==> src/rtl/min_distortion_selector.sv <==
// Tracks the minimum block distortion over a ROWS x COLS search window and reports
// the winning candidate position with a one-cycle done pulse.
module min_distortion_selector #(
    parameter int unsigned DIST_WIDTH = 8,
    parameter int unsigned COLS       = 16,
    parameter int unsigned ROWS       = 16,
    parameter int unsigned COL_W      = 4,
    parameter int unsigned ROW_W      = 4
) (
    input  logic                  clock,
    input  logic                  reset,
    input  logic                  start,
    input  logic                  dist_valid,
    input  logic [DIST_WIDTH-1:0] accumulate,
    output logic                  busy,
    output logic                  done,
    output logic [DIST_WIDTH-1:0] best_dist,
    output logic [ROW_W-1:0]      best_row,
    output logic [COL_W-1:0]      best_col
);

    typedef enum logic [1:0] {StIdle, StSearch, StReport} state_e;

    localparam logic [COL_W-1:0]      LastCol = COL_W'(COLS - 1);
    localparam logic [ROW_W-1:0]      LastRow = ROW_W'(ROWS - 1);
    localparam logic [DIST_WIDTH-1:0] AllOnes = '1;

    state_e                  state_q, state_d;
    logic [ROW_W-1:0]        row_q, row_d;
    logic [COL_W-1:0]        col_q, col_d;
    logic [DIST_WIDTH-1:0]   min_q, min_d;
    logic [ROW_W-1:0]        min_row_q, min_row_d;
    logic [COL_W-1:0]        min_col_q, min_col_d;
    logic [DIST_WIDTH-1:0]   best_dist_q, best_dist_d;
    logic [ROW_W-1:0]        best_row_q, best_row_d;
    logic [COL_W-1:0]        best_col_q, best_col_d;

    // Minimum including the sample currently presented, so the last candidate
    // can be folded straight into best_* on the transition into report.
    logic                    take;
    logic [DIST_WIDTH-1:0]   cand_min;
    logic [ROW_W-1:0]        cand_row;
    logic [COL_W-1:0]        cand_col;

    always_comb begin
        take     = accumulate < min_q;
        cand_min = take ? accumulate : min_q;
        cand_row = take ? row_q : min_row_q;
        cand_col = take ? col_q : min_col_q;
    end

    always_comb begin
        state_d     = state_q;
        row_d       = row_q;
        col_d       = col_q;
        min_d       = min_q;
        min_row_d   = min_row_q;
        min_col_d   = min_col_q;
        best_dist_d = best_dist_q;
        best_row_d  = best_row_q;
        best_col_d  = best_col_q;

        unique case (state_q)
            StIdle: begin
                if (start) begin
                    state_d   = StSearch;
                    row_d     = '0;
                    col_d     = '0;
                    min_d     = AllOnes;
                    min_row_d = '0;
                    min_col_d = '0;
                end
            end
            StSearch: begin
                if (start) begin
                    // Abort and restart; a coincident sample is dropped.
                    row_d     = '0;
                    col_d     = '0;
                    min_d     = AllOnes;
                    min_row_d = '0;
                    min_col_d = '0;
                end else if (dist_valid) begin
                    min_d     = cand_min;
                    min_row_d = cand_row;
                    min_col_d = cand_col;
                    if (col_q == LastCol) begin
                        col_d = '0;
                        if (row_q == LastRow) begin
                            row_d       = '0;
                            state_d     = StReport;
                            best_dist_d = cand_min;
                            best_row_d  = cand_row;
                            best_col_d  = cand_col;
                        end else begin
                            row_d = row_q + 1'b1;
                        end
                    end else begin
                        col_d = col_q + 1'b1;
                    end
                end
            end
            StReport: begin
                state_d = StIdle;
            end
            default: begin
                state_d = StIdle;
            end
        endcase
    end

    always_ff @(posedge clock) begin
        if (reset) begin
            state_q     <= StIdle;
            row_q       <= '0;
            col_q       <= '0;
            min_q       <= AllOnes;
            min_row_q   <= '0;
            min_col_q   <= '0;
            best_dist_q <= '0;
            best_row_q  <= '0;
            best_col_q  <= '0;
        end else begin
            state_q     <= state_d;
            row_q       <= row_d;
            col_q       <= col_d;
            min_q       <= min_d;
            min_row_q   <= min_row_d;
            min_col_q   <= min_col_d;
            best_dist_q <= best_dist_d;
            best_row_q  <= best_row_d;
            best_col_q  <= best_col_d;
        end
    end

    always_comb begin
        busy      = (state_q != StIdle);
        done      = (state_q == StReport);
        best_dist = best_dist_q;
        best_row  = best_row_q;
        best_col  = best_col_q;
    end

endmodule

==> config.mk <==
export PLATFORM = asap7
export DESIGN_NAME = min_distortion_selector
export DESIGN_NICKNAME = d
export VERILOG_FILES = /design/src/rtl/min_distortion_selector.sv
export SDC_FILE = /design/constraint.sdc
export NUM_CORES = 1
export LEC_CHECK = 0
export BUFFER_PORTS_ARGS = -buffer_cell BUFx2_ASAP7_75t_R
export CAP_MARGIN = 20
export CORE_MARGIN = 0.5
export CORE_UTILIZATION = 52
export CORNER = WC
export CTS_BUF_LIST = BUFx16f_ASAP7_75t_R
export DETAILED_ROUTE_END_ITERATION = 10
export PLACE_DENSITY = 0.74
export SETUP_SLACK_MARGIN = 5.0
export SLEW_MARGIN = 10
export SYNTH_ARGS = -nofsm -noshare
export SYNTH_HDL_FRONTEND = slang
export SYNTH_SLANG_ARGS = --single-unit
==> constraint.sdc <==
# times in ps, capacitances in fF
create_clock -name clock -period 1370 [get_ports clock]
set_input_delay 68.5 -clock clock [delete_from_list [all_inputs] [get_ports clock]]
set_output_delay 68.5 -clock clock [all_outputs]
set_load 1 [all_outputs]
# ---- Word level (Yosys, flattened, before mapping)
# Index checks and enable logic that the tools add are counted.
dict set report totals {
  ff_bits 42
  inputBits 12
  output_inout_bits 18
  wordCells 60
}
dict set report op_classes {
  add_sub_neg 2
  magnitude_cmp 1
  n_eq_ne 11
  muxes 29
  n_bitwise 1
  n_reduce_logical 7
}
# op n
set ops {}
lappend ops {{two-way mux 4 bit} 14}
lappend ops {{two-way mux 8 bit} 4}
lappend ops {{one-hot mux 4 bit (2 select lines)} 4}
lappend ops {{one-hot mux 8 bit (2 select lines)} 1}
lappend ops {{two-way mux 2 bit} 5}
lappend ops {{!= test 2 bit, second input constant} 5}
lappend ops {{AND reduction 5 bit} 2}
lappend ops {{adder 4 x 1 -> 4 bit, second input constant} 2}
lappend ops {{== test 4 bit, second input constant} 2}
lappend ops {{less-than comparator 8 bit} 1}
lappend ops {{!= test 3 bit, second input constant} 2}
lappend ops {{one-hot mux 2 bit (2 select lines)} 1}
lappend ops {{AND reduction 4 bit} 1}
lappend ops {{nonzero test 2 bit} 2}
lappend ops {{AND reduction 3 bit} 1}
lappend ops {{== test 2 x 1 -> 1 bit, second input constant} 1}
lappend ops {{== test 2 bit, second input constant} 1}
lappend ops {{zero test 2 bit} 1}
lappend ops {{NOT 1 bit} 1}

# ---- Depth between registers and ports, before layout
# Gate-level depths: netlist (run 1).
dict set report depth {
  ltp_word 6
  depth_mapped 8
  mapped_depth_nobuf 6
}

# ---- Worst setup path after synthesis (run 1)
# Ideal clock, no wire load.
dict set report synth_path {
  path_kind {flip-flop to flip-flop}
  startpoint {register col_q[0]}
  endpoint {register best_col_q[3], in the netlist best_col[3]}
  setup_ps 29.9
  arrival_ps 426.8
  required_time_ps 1340.1
  slack_ps 913.3
  stages_incl_launch_ff 7
  path_buffers 1
  period_less_slack_ps 456.7
  path_cell_list {DFFHQNx1 OR4x1 OR2x2 OR5x1 BUFx3 OR4x1 NAND3x1}
}
dict set report synth_between {
  elab_chain_len 2
}
# element line_no
set synth_rtl {}
lappend synth_rtl {{from (decl)} 30} ;# logic [COL_W-1:0] col_q, col_d;
lappend synth_rtl {{from (signal assigned)} 125} ;# col_q <= col_d;
lappend synth_rtl {{== test 4 bit} 86} ;# if (col_q == LastCol) begin
lappend synth_rtl {{AND reduction 5 bit (no source line)} n/a}
lappend synth_rtl {{to (signal assigned)} 131} ;# best_col_q <= best_col_d;
lappend synth_rtl {{to (decl)} 36} ;# logic [COL_W-1:0] best_col_q, best_col_d;
# No other way between the ends.
# A chain may end at the register's enable or synchronous reset.

# ---- Final worst setup path (run 1)
dict set report layout_path {
  startpoint {register col_q[0]}
  endpoint {register best_row_q[3], in the netlist best_row[3]}
}
dict set report layout_between {
  elab_chain_len 2
}
# element line_no
set layout_rtl {}
lappend layout_rtl {{== test 4 bit} 86}
lappend layout_rtl {{AND reduction 5 bit (no source line)} n/a}
lappend layout_rtl {{to (signal assigned)} 130} ;# best_row_q <= best_row_d;
lappend layout_rtl {{to (decl)} 35} ;# logic [ROW_W-1:0] best_row_q, best_row_d;
# No other way between the ends.

==> flow_summary.yaml, run 1 <==
global_route:
  grt_usage_pct: 9.01
  first_global_vias: 2047
  overflow: 0
  grt_pass1_wl_microns: 884
  grt_max_degree: 33
power:
  powerDensity_nw_per_um2: 1810
  power_uw: 64.2
  ir_worst_vdd_mv: 0.800
  p_leak_nw: 456
clocking:
  clockBufferDepth: 2
  htree_levels: 2
  cts_root_buffer: "BUFx16f"
  cts_resized: 0
  cts_buffers: 5
  postCtsSetupBuffers: 0
  cts_tree: "done"
  path_clk_slew_ps: 15
  clkSinkCount: 42
  cts_hold_buf: 0
  clock_latency_ps: 55
flow_run:
  max_cap_violations: 0
logic_synthesis:
  ys_types: 28
  synthXorXnorAreaFrac_pct: 2.11
  avgSynthCellArea_sq_um: 0.125
  synth_fa_ha_area_share_pct: 0.421
  synth_comb_area_leader: "simple AND/OR/NAND/NOR gates"
  synth_area_sq_um: 31.2
  synth-compound-area-share_pct: 21.2
  ys_ff_latch: 42
  ys_seq_area_share_pct: 39.3
  synth.net_count: 262
  ys.warnings.count: 1
  syn_inst: 250
  synth-simple-area-share_pct: 27.5
sta:
  setup_viol: 0
  drv_slew: 0
  finalSetupTns_ps: 0
  hold_viol_final: 0
  skew_ps: 3.21
  rsz0062_at_grt: "no"
  relSlewSlack_pct: 42.3
  max_freq_ghz: 1.79
  fin_crit_sh_pct: 40.7
  setup_ws_ps: 813
  worst_pin_slew_ps: 185
  finalCriticalPeriod_ps: 557
critical_path:
  startpoint_type: "flop"
  worstPathArrival_ps: 593
  critPathMaxFanout: 32
  slowest_delay_ps: 100
  required_ps: 1406
  crit_type: "flop to flop"
  slowest_stage: "DFFHQNx1"
  r2r_slack_ps: 813
  crit_chain: "OR4x1, OR2x2, OR5x1, BUFx2, INVx1, OA211x2, OR2x2"
  crit_path_frequent_cell: "OR2x2"
  crit_path_end_kind: "flop"
routing:
  viasPerCell: 6.94
  wl_microns: 545
  vias: 2275
  ant_nets: 0
  drt_iter0_markers: 89
  drcViolationCount: 0
  routedWlPerCell_microns: 1.66
  first_pass_iters: 4
placement:
  dp_hpwl_microns: 371
  gp_congestion: 0.518
  preCtsSetupSlack_ps: 807
  portBuffers: 29
  place_area_sq_um: 33.9
finish:
  drive_above_1_share_pct: 28.3
  nets: 284
  stdcell_area_sq_um: 35.5
  num_antenna_cells: 0
  areaGrowthSynthToFinish_pct: 14.1
floorplanning:
  die_w_microns: 8.74
  rows: 28
  fp.dieH_microns: 8.74
  die-area_sq_um: 76.4
  initial_core_util_pct: 53.7
  io-pin-count: 30
  core_sq_um: 58.0
outcome:
  outcome: "complete, no violations"
worst_hold_path:
  min_path_type: "input port to flop"
## Yosys cell counts, drive strengths merged
library cell	n	area (sq um)
DFFHQN	42	12.2
INV	40	1.75
OR3	27	2.36
NAND2	17	1.49
BUF	16	1.20
AND3	13	1.14
AOI21	10	1.17
OA211	10	1.17
OA33	8	1.17
OR2	8	0.700
AND4	7	0.714
AO221	7	1.02
AND2	6	0.525
NOR2	6	0.525
OAI21	6	0.700
OR4	6	0.612
AO21	5	0.437
OA21	4	0.408
OR5	3	0.350
XNOR2	3	0.496
AOI211	1	0.175
AOI22	1	0.146
MAJ	1	0.131
NAND3	1	0.160
OA31	1	0.219
XOR2	1	0.160
## layout by cell type, fill, tap and decap left out, drive strengths merged
cell type / instances
AND2: 6
AND3: 13
AND4: 7
AO21: 5
AO221: 7
AOI21: 10
AOI211: 1
AOI22: 1
BUF: 36
DFFHQN: 42
INV: 42
MAJ: 1
NAND2: 17
NAND3: 1
NOR2: 6
OA21: 4
OA211: 10
OA31: 1
OA33: 8
OAI21: 6
OR2: 8
OR3: 27
OR4: 6
OR5: 3
XNOR2: 3
XOR2: 1
## final cells by class
type	instances	area, sq um
clock buffer	5	1.60
clock inverter	2	0.0875
fill	286	22.4
inverter	40	1.75
multi-input combinational	152	16.0
sequential	42	12.2
tap	56	1.63
timing repair buffer	31	2.26
## final timing paths
path,start,to,cells after the start
setup / recovery,col_q[0]$_SDFFE_PP0P_,best_row[3]$_SDFFE_PP0P_,7
setup reg to reg,col_q[0]$_SDFFE_PP0P_,best_row[3]$_SDFFE_PP0P_,7
hold reg to reg,best_dist[0]$_SDFFE_PP0P_,best_dist[0]$_SDFFE_PP0P_,2
hold / removal,accumulate[0],min_q[0]$_SDFFE_PP1P_,2
## logic make-up after synthesis
kind of cell,Yosys count
and+or+nand+nor,94
buffers and inverters,56
adders and majority gates,1
xor gates and xnor gates,4
AOI/OAI and AO/OA,53
DFF,42
## where the power goes
part	leakage, nW	switching (mW)	internal, mW
Sequential	112	0.000233	0.0291
Clock	36.1	0.0104	0.0199
Combinational	308	0.00266	0.00141
Total	456	0.0133	0.0504
## per-stage QoR
stage | hold WS, ps | cells | util (%)
floorplan | 86.0 | 250 | -
global placement | 97.5 | 321 | 58.4
detailed placement | 97.1 | 321 | 58.4
CTS | 58.6 | 328 | 61.3
global route | 59.4 | 328 | 61.3
finish | 60.2 | 328 | 61.3
## worst max-delay path: cells and delay by family, from the launching register on
kind	cells	cell delay (ps)
compound gates	1	56
buf+inv	2	166
flops	1	100
simple gates	4	214
## per-layer routing
layer  GRT usage (%)  wire (microns)  vias up
M1                 -               -      915
M7                 0               0        -
M4              3.28              46       24
M2              19.9             211     1207
M6                 0               0        0
M3              18.1             270      129
M5              2.64              17        0
## flip-flops by register name, summed over array words and instances (netlist names)
| register | flops |
|---|---|
| min_q | 8 |
| best_dist | 8 |
| state_q | 2 |
| col_q | 4 |
| min_col_q | 4 |
| best_col | 4 |
| row_q | 4 |
| min_row_q | 4 |
| best_row | 4 |
(Power assumes the default switching activity.)
==> inputs of run 2 (changes only) <==
--- a/config.mk
+++ b/config.mk
@@ -12,7 +12,7 @@
 export CORNER = WC
 export CTS_BUF_LIST = BUFx16f_ASAP7_75t_R
 export DETAILED_ROUTE_END_ITERATION = 10
-export PLACE_DENSITY = 0.74
+export PLACE_DENSITY = 0.77
 export SETUP_SLACK_MARGIN = 5.0
 export SLEW_MARGIN = 10
 export SYNTH_ARGS = -nofsm -noshare
==> constraint.sdc (replaced) <==
# times in ps, capacitances in fF
create_clock -name clock -period 445 [get_ports clock]
set_input_delay 22.25 -clock clock [delete_from_list [all_inputs] [get_ports clock]]
set_output_delay 22.25 -clock clock [all_outputs]
set_load 1 [all_outputs]
==> run 2 against run 1 <==
Against the previous run:
- clock power increased to 3.2 times the previous value
- sequential power increased to 3.1 times the previous value
- first-iteration DRC count decreased by 43%
- wire length increased by 0.92%
- cell count increased by 6.1%
- design area increased by 4.7%
- clock skew increased by 0.35 ps
- worst setup slack got worse by 810 ps
- global-route usage increased by 0.24 points
- critical path type unchanged
==> flow_summary.yaml, run 2 (synthesis gave the netlist of run 1 again) <==
outcome:
  outcome: "complete, no violations"
critical_path:
  crit_path_frequent_cell: "OR4x1"
  crit_type: "flop to flop"
  cp_top_family: "simple AND/OR/NAND/NOR gates"
  worstPathArrival_ps: 471
  required_ps: 478
  path_buf_inv: 1
  crit_chain: "OR4x1, OR2x2, OR5x1, BUFx6f, OR4x1, NAND3x1"
  slowest_stage: "DFFHQNx1"
  cp_num_cells: 6
  critPathMaxFanout: 31
  startpoint_type: "flop"
  slowest_delay_ps: 78
  rr_worst_depth: 6
  crit_path_end_kind: "flop"
finish:
  mostFrequentLayoutCells: "BUFx2, DFFHQNx1, INVx1, OR3x1, NAND2x1"
  multi_input_area_sq_um: 16.0
  areaGrowthSynthToFinish_pct: 19.4
  utilization_pct: 64.2
  filler_cell_count: 329
  num_antenna_cells: 0
  drive_above_1_share_pct: 33.9
  nets: 303
  stdcell_area_sq_um: 37.2
  layout_commonest_cell: "BUFx2"
  layout.area.seq_sq_um: 12.2
  stdcell_count: 348
power:
  p_int_uw: 157
  p_leak_nw: 495
  p_sw_share_pct: 21.8
  powerDensity_nw_per_um2: 5420
  power_frac_comb_pct: 7.0
  pwr-share-seq_pct: 44.7
  power_uw: 202
  pwr-share-clk_pct: 48.2
  ir_worst_vdd_mv: 1.79
  switchingPower_uw: 43.9
sta:
  setup_viol: 0
  skew_ps: 3.56
  rsz0062_at_grt: "yes"
  worst_pin_slew_ps: 222
  finalSetupTns_ps: 0
  drv_slew: 0
  hold_viol_final: 0
  fin_crit_sh_pct: 98.5
  max_freq_ghz: 2.28
  finalCriticalPeriod_ps: 438
  relSlewSlack_pct: 30.6
clocking:
  cts_root_buffer: "BUFx16f"
  clock_latency_ps: 56
  cts_resized: 0
  postCtsSetupBuffers: 0
  clkSinkCount: 42
  cts_tree: "done"
  path_clk_slew_ps: 16
  cts_hold_buf: 0
  htree_levels: 2
  clockBufferDepth: 2
  cts_buffers: 5
routing:
  first_pass_iters: 3
  routedWlPerCell_microns: 1.58
  ant_nets: 0
  vias: 2340
  wl_microns: 550
  viasPerCell: 6.72
  drt_iter0_markers: 51
  drcViolationCount: 0
placement:
  gp_congestion: 0.545
  placed_cells_incl_taps: 338
  place_area_sq_um: 35.2
  portBuffers: 29
  dp_hpwl_microns: 390
floorplanning:
  die-area_sq_um: 76.4
  io-pin-count: 30
  fp.dieH_microns: 8.74
  die_w_microns: 8.74
  rows: 28
  core_sq_um: 58.0
  initial_core_util_pct: 53.7
global_route:
  grt_max_degree: 32
  grt_pass1_wl_microns: 915
  top_usage_layer: "M2"
  grt_use_m3_pct: 17.9
  gr-usage-m2_pct: 22.0
  overflow: 0
  use_m4_pct: 2.80
  first_global_vias: 2082
  grt_usage_pct: 9.25
worst_hold_path:
  whs_path_depth: 2
  min_path_type: "input port to flop"
flow_run:
  max_cap_violations: 0
## run 2: changes by cell type in the layout (fill, tap and decap cells not counted)
cell | before | now
INVx1 | 42 | 40
INVx3 | 0 | 2
BUFx2 | 31 | 47
BUFx6f | 0 | 2
BUFx3 | 0 | 1
INVx2 | 0 | 1
## run 2: power groups by stage
stage / sequential, mW / clock, mW / combinational, mW
finish: 0.0902 / 0.0973 / 0.0142
global route: 0.0902 / 0.100 / 0.0149
CTS: 0.0902 / 0.0984 / 0.0140
detailed placement: 0.0925 / 0 / 0.0139
global placement: 0.0924 / 0 / 0.0139
floorplan: 0.0926 / 0 / 0.00948
## run 2: worst reg2reg max path, stage delays in order (launching register included)
cell and delay (ps):
DFFHQNx1 78, OR4x1 66, OR2x2 44, OR5x1 76
BUFx6f 50, OR4x1 76, NAND3x1 25
## run 2: path summary, 6_finish.rpt
| check | startpoint | end | slack [ps] |
|---|---|---|---|
| max | col_q[2]$_SDFFE_PP0P_ | best_col[3]$_SDFFE_PP0P_ | 7 |
| min | accumulate[0] | min_q[0]$_SDFFE_PP1P_ | 13 |
| max reg2reg | col_q[2]$_SDFFE_PP0P_ | best_col[3]$_SDFFE_PP0P_ | 7 |
| min reg2reg | best_dist[4]$_SDFFE_PP0P_ | best_dist[4]$_SDFFE_PP0P_ | 98 |
## run 2: layout make-up
| cell class | instances | share of cell area, % |
|---|---|---|
| multi-input combinational | 152 | 42.9 |
| sequential | 42 | 32.9 |
| timing repair buffer | 50 | 10.2 |
| inverter | 40 | 4.70 |
| tap | 56 | 4.39 |
| clock buffer | 5 | 4.31 |
| clock inverter | 3 | 0.549 |
## run 2: stage by stage
| stage | hold WS [ps] | setup WS (ps) |
|---|---|---|
| final | 13.4 | 6.53 |
| after global routing | 13.6 | 1.01 |
| after CTS | 13.7 | 12.8 |
| after detailed placement | 73.6 | 12.5 |
| after global placement | 71.6 | 15.5 |
| after floorplan | 39.8 | 1.09 |
## run 2: per-layer routing
layer,wire length [microns],up-vias
M4,47,24
M6,0,0
M3,260,133
M2,227,1228
M7,0,-
M1,-,955
M5,14,0
==> inputs of run 3 (changes only) <==
--- a/config.mk
+++ b/config.mk
@@ -12,7 +12,7 @@
 export CORNER = WC
 export CTS_BUF_LIST = BUFx16f_ASAP7_75t_R
 export DETAILED_ROUTE_END_ITERATION = 10
-export PLACE_DENSITY = 0.77
+export PLACE_DENSITY = 0.74
 export SETUP_SLACK_MARGIN = 5.0
 export SLEW_MARGIN = 10
 export SYNTH_ARGS = -nofsm -noshare
==> constraint.sdc (replaced) <==
# times in ps, capacitances in fF
create_clock -name clock -period 470 [get_ports clock]
set_input_delay 23.5 -clock clock [delete_from_list [all_inputs] [get_ports clock]]
set_output_delay 23.5 -clock clock [all_outputs]
set_load 1 [all_outputs]
==> run 3 against run 2 <==
Against the previous run:
- sequential share of layout area rose by 0.42 points
- utilization fell by 0.80 points
- fmax fell by 3.6%
- largest power group unchanged
- via count rose by 0.30%
- clock skew rose by 0.30 ps
- non-clock buffer count fell by 4
- critical endpoint is now best_dist[7]$_SDFFE_PP0P_
- register-to-register slack improved by 9 ps
- cell count fell by 1.1%
==> flow_summary.yaml, run 3 (synthesis gave the netlist of run 1 again) <==
placement:
  place_area_sq_um: 35.0
  placed_cells_incl_taps: 336
  portBuffers: 29
  dp_hpwl_microns: 391
  gp_congestion: 0.532
floorplanning:
  die-area_sq_um: 76.4
  fp.dieH_microns: 8.74
  io-pin-count: 30
  die_w_microns: 8.74
  initial_core_util_pct: 53.7
  core_sq_um: 58.0
  rows: 28
routing:
  ant_nets: 0
  vias: 2347
  routedWlPerCell_microns: 1.60
  wl_m3_microns: 270
  drt_iter0_markers: 55
  wl_microns: 549
  first_pass_iters: 4
  wl_m2_microns: 215
  wl_m4_microns: 46
  drcViolationCount: 0
  viasPerCell: 6.82
critical_path:
  crit_chain: "OR4x1, OR2x2, OR5x1, BUFx3, AO21x1, OA211x2"
  path_buf_inv: 1
  worstPathArrival_ps: 500
  crit_type: "flop to flop"
  cp_top_family: "simple AND/OR/NAND/NOR gates"
  cp_num_cells: 6
  startpoint_type: "flop"
  slowest_stage: "OR5x1"
  rr_worst_depth: 6
  critPathMaxFanout: 23
  slowest_delay_ps: 93
  required_ps: 515
  crit_path_end_kind: "flop"
worst_hold_path:
  whs_path_depth: 2
  min_path_type: "input port to flop"
power:
  p_leak_nw: 481
  ir_worst_vdd_mv: 1.78
  powerDensity_nw_per_um2: 5160
finish:
  nets: 299
  areaGrowthSynthToFinish_pct: 17.9
  stdcell_area_sq_um: 36.7
  layout_commonest_cell: "BUFx2"
  utilization_pct: 63.4
  mostFrequentLayoutCells: "BUFx2, DFFHQNx1, INVx1, OR3x1, NAND2x1"
  stdcell_count: 344
  drive_above_1_share_pct: 32.6
  num_antenna_cells: 0
global_route:
  grt_usage_pct: 9.39
  use_m4_pct: 2.69
  first_global_vias: 2199
  grt_pass1_wl_microns: 929
  grt_max_degree: 27
  grt_use_m3_pct: 18.6
  top_usage_layer: "M2"
  gr-usage-m2_pct: 22.2
  overflow: 0
clocking:
  cts_root_buffer: "BUFx16f"
  htree_levels: 2
  clock_latency_ps: 56
  path_clk_slew_ps: 16
  cts_tree: "done"
  cts_buffers: 5
  clockBufferDepth: 2
  clkSinkCount: 42
  cts_resized: 0
  postCtsSetupBuffers: 0
  cts_hold_buf: 0
sta:
  worst_pin_slew_ps: 252
  fin_crit_sh_pct: 96.7
  finalSetupTns_ps: 0
  setup_viol: 0
  hold_viol_final: 0
  finalCriticalPeriod_ps: 455
  skew_ps: 3.86
  max_freq_ghz: 2.20
  drv_slew: 0
  rsz0062_at_grt: "no"
  relSlewSlack_pct: 21.3
flow_run:
  max_cap_violations: 0
outcome:
  outcome: "complete, no violations"
[run 3: per-layer routing]
layer / vias up / share of wire, %
M7: - / 0
M2: 1241 / 39
M6: 0 / 0
M4: 27 / 8.4
M1: 946 / -
M5: 0 / 2.9
M3: 133 / 49
[run 3: stage by stage]
step / hold slack [ps] / setup WS [ps] / power, mW
2_1_floorplan: 41.0 / 13.3 / 0.0967
3_3_place_gp: 72.8 / 27.1 / 0.100
3_5_place_dp: 72.6 / 22.8 / 0.101
4_1_cts: 13.2 / 18.6 / 0.190
5_1_grt: 14.1 / 7.81 / 0.193
6_report: 14.4 / 15.4 / 0.189
[run 3: final timing paths]
path	slack, ps	startpoint	to
setup / recovery	15	col_q[2]$_SDFFE_PP0P_	best_dist[7]$_SDFFE_PP0P_
hold / removal	14	accumulate[0]	min_q[0]$_SDFFE_PP1P_
setup reg to reg	15	col_q[2]$_SDFFE_PP0P_	best_dist[7]$_SDFFE_PP0P_
hold reg to reg	97	best_col[3]$_SDFFE_PP0P_	best_col[3]$_SDFFE_PP0P_
[run 3: area by class of cell]
cell class	count	area, sq um
tap	56	1.63
clock buffer	5	1.60
fill	322	21.2
sequential	42	12.2
multi-input combinational	152	16.0
timing repair buffer	46	3.38
inverter	40	1.75
clock inverter	3	0.160
[run 3: report_power, final]
group          switching, mW  internal (mW)
Sequential          0.000468         0.0849
Combinational        0.00813        0.00469
Clock                 0.0323         0.0585
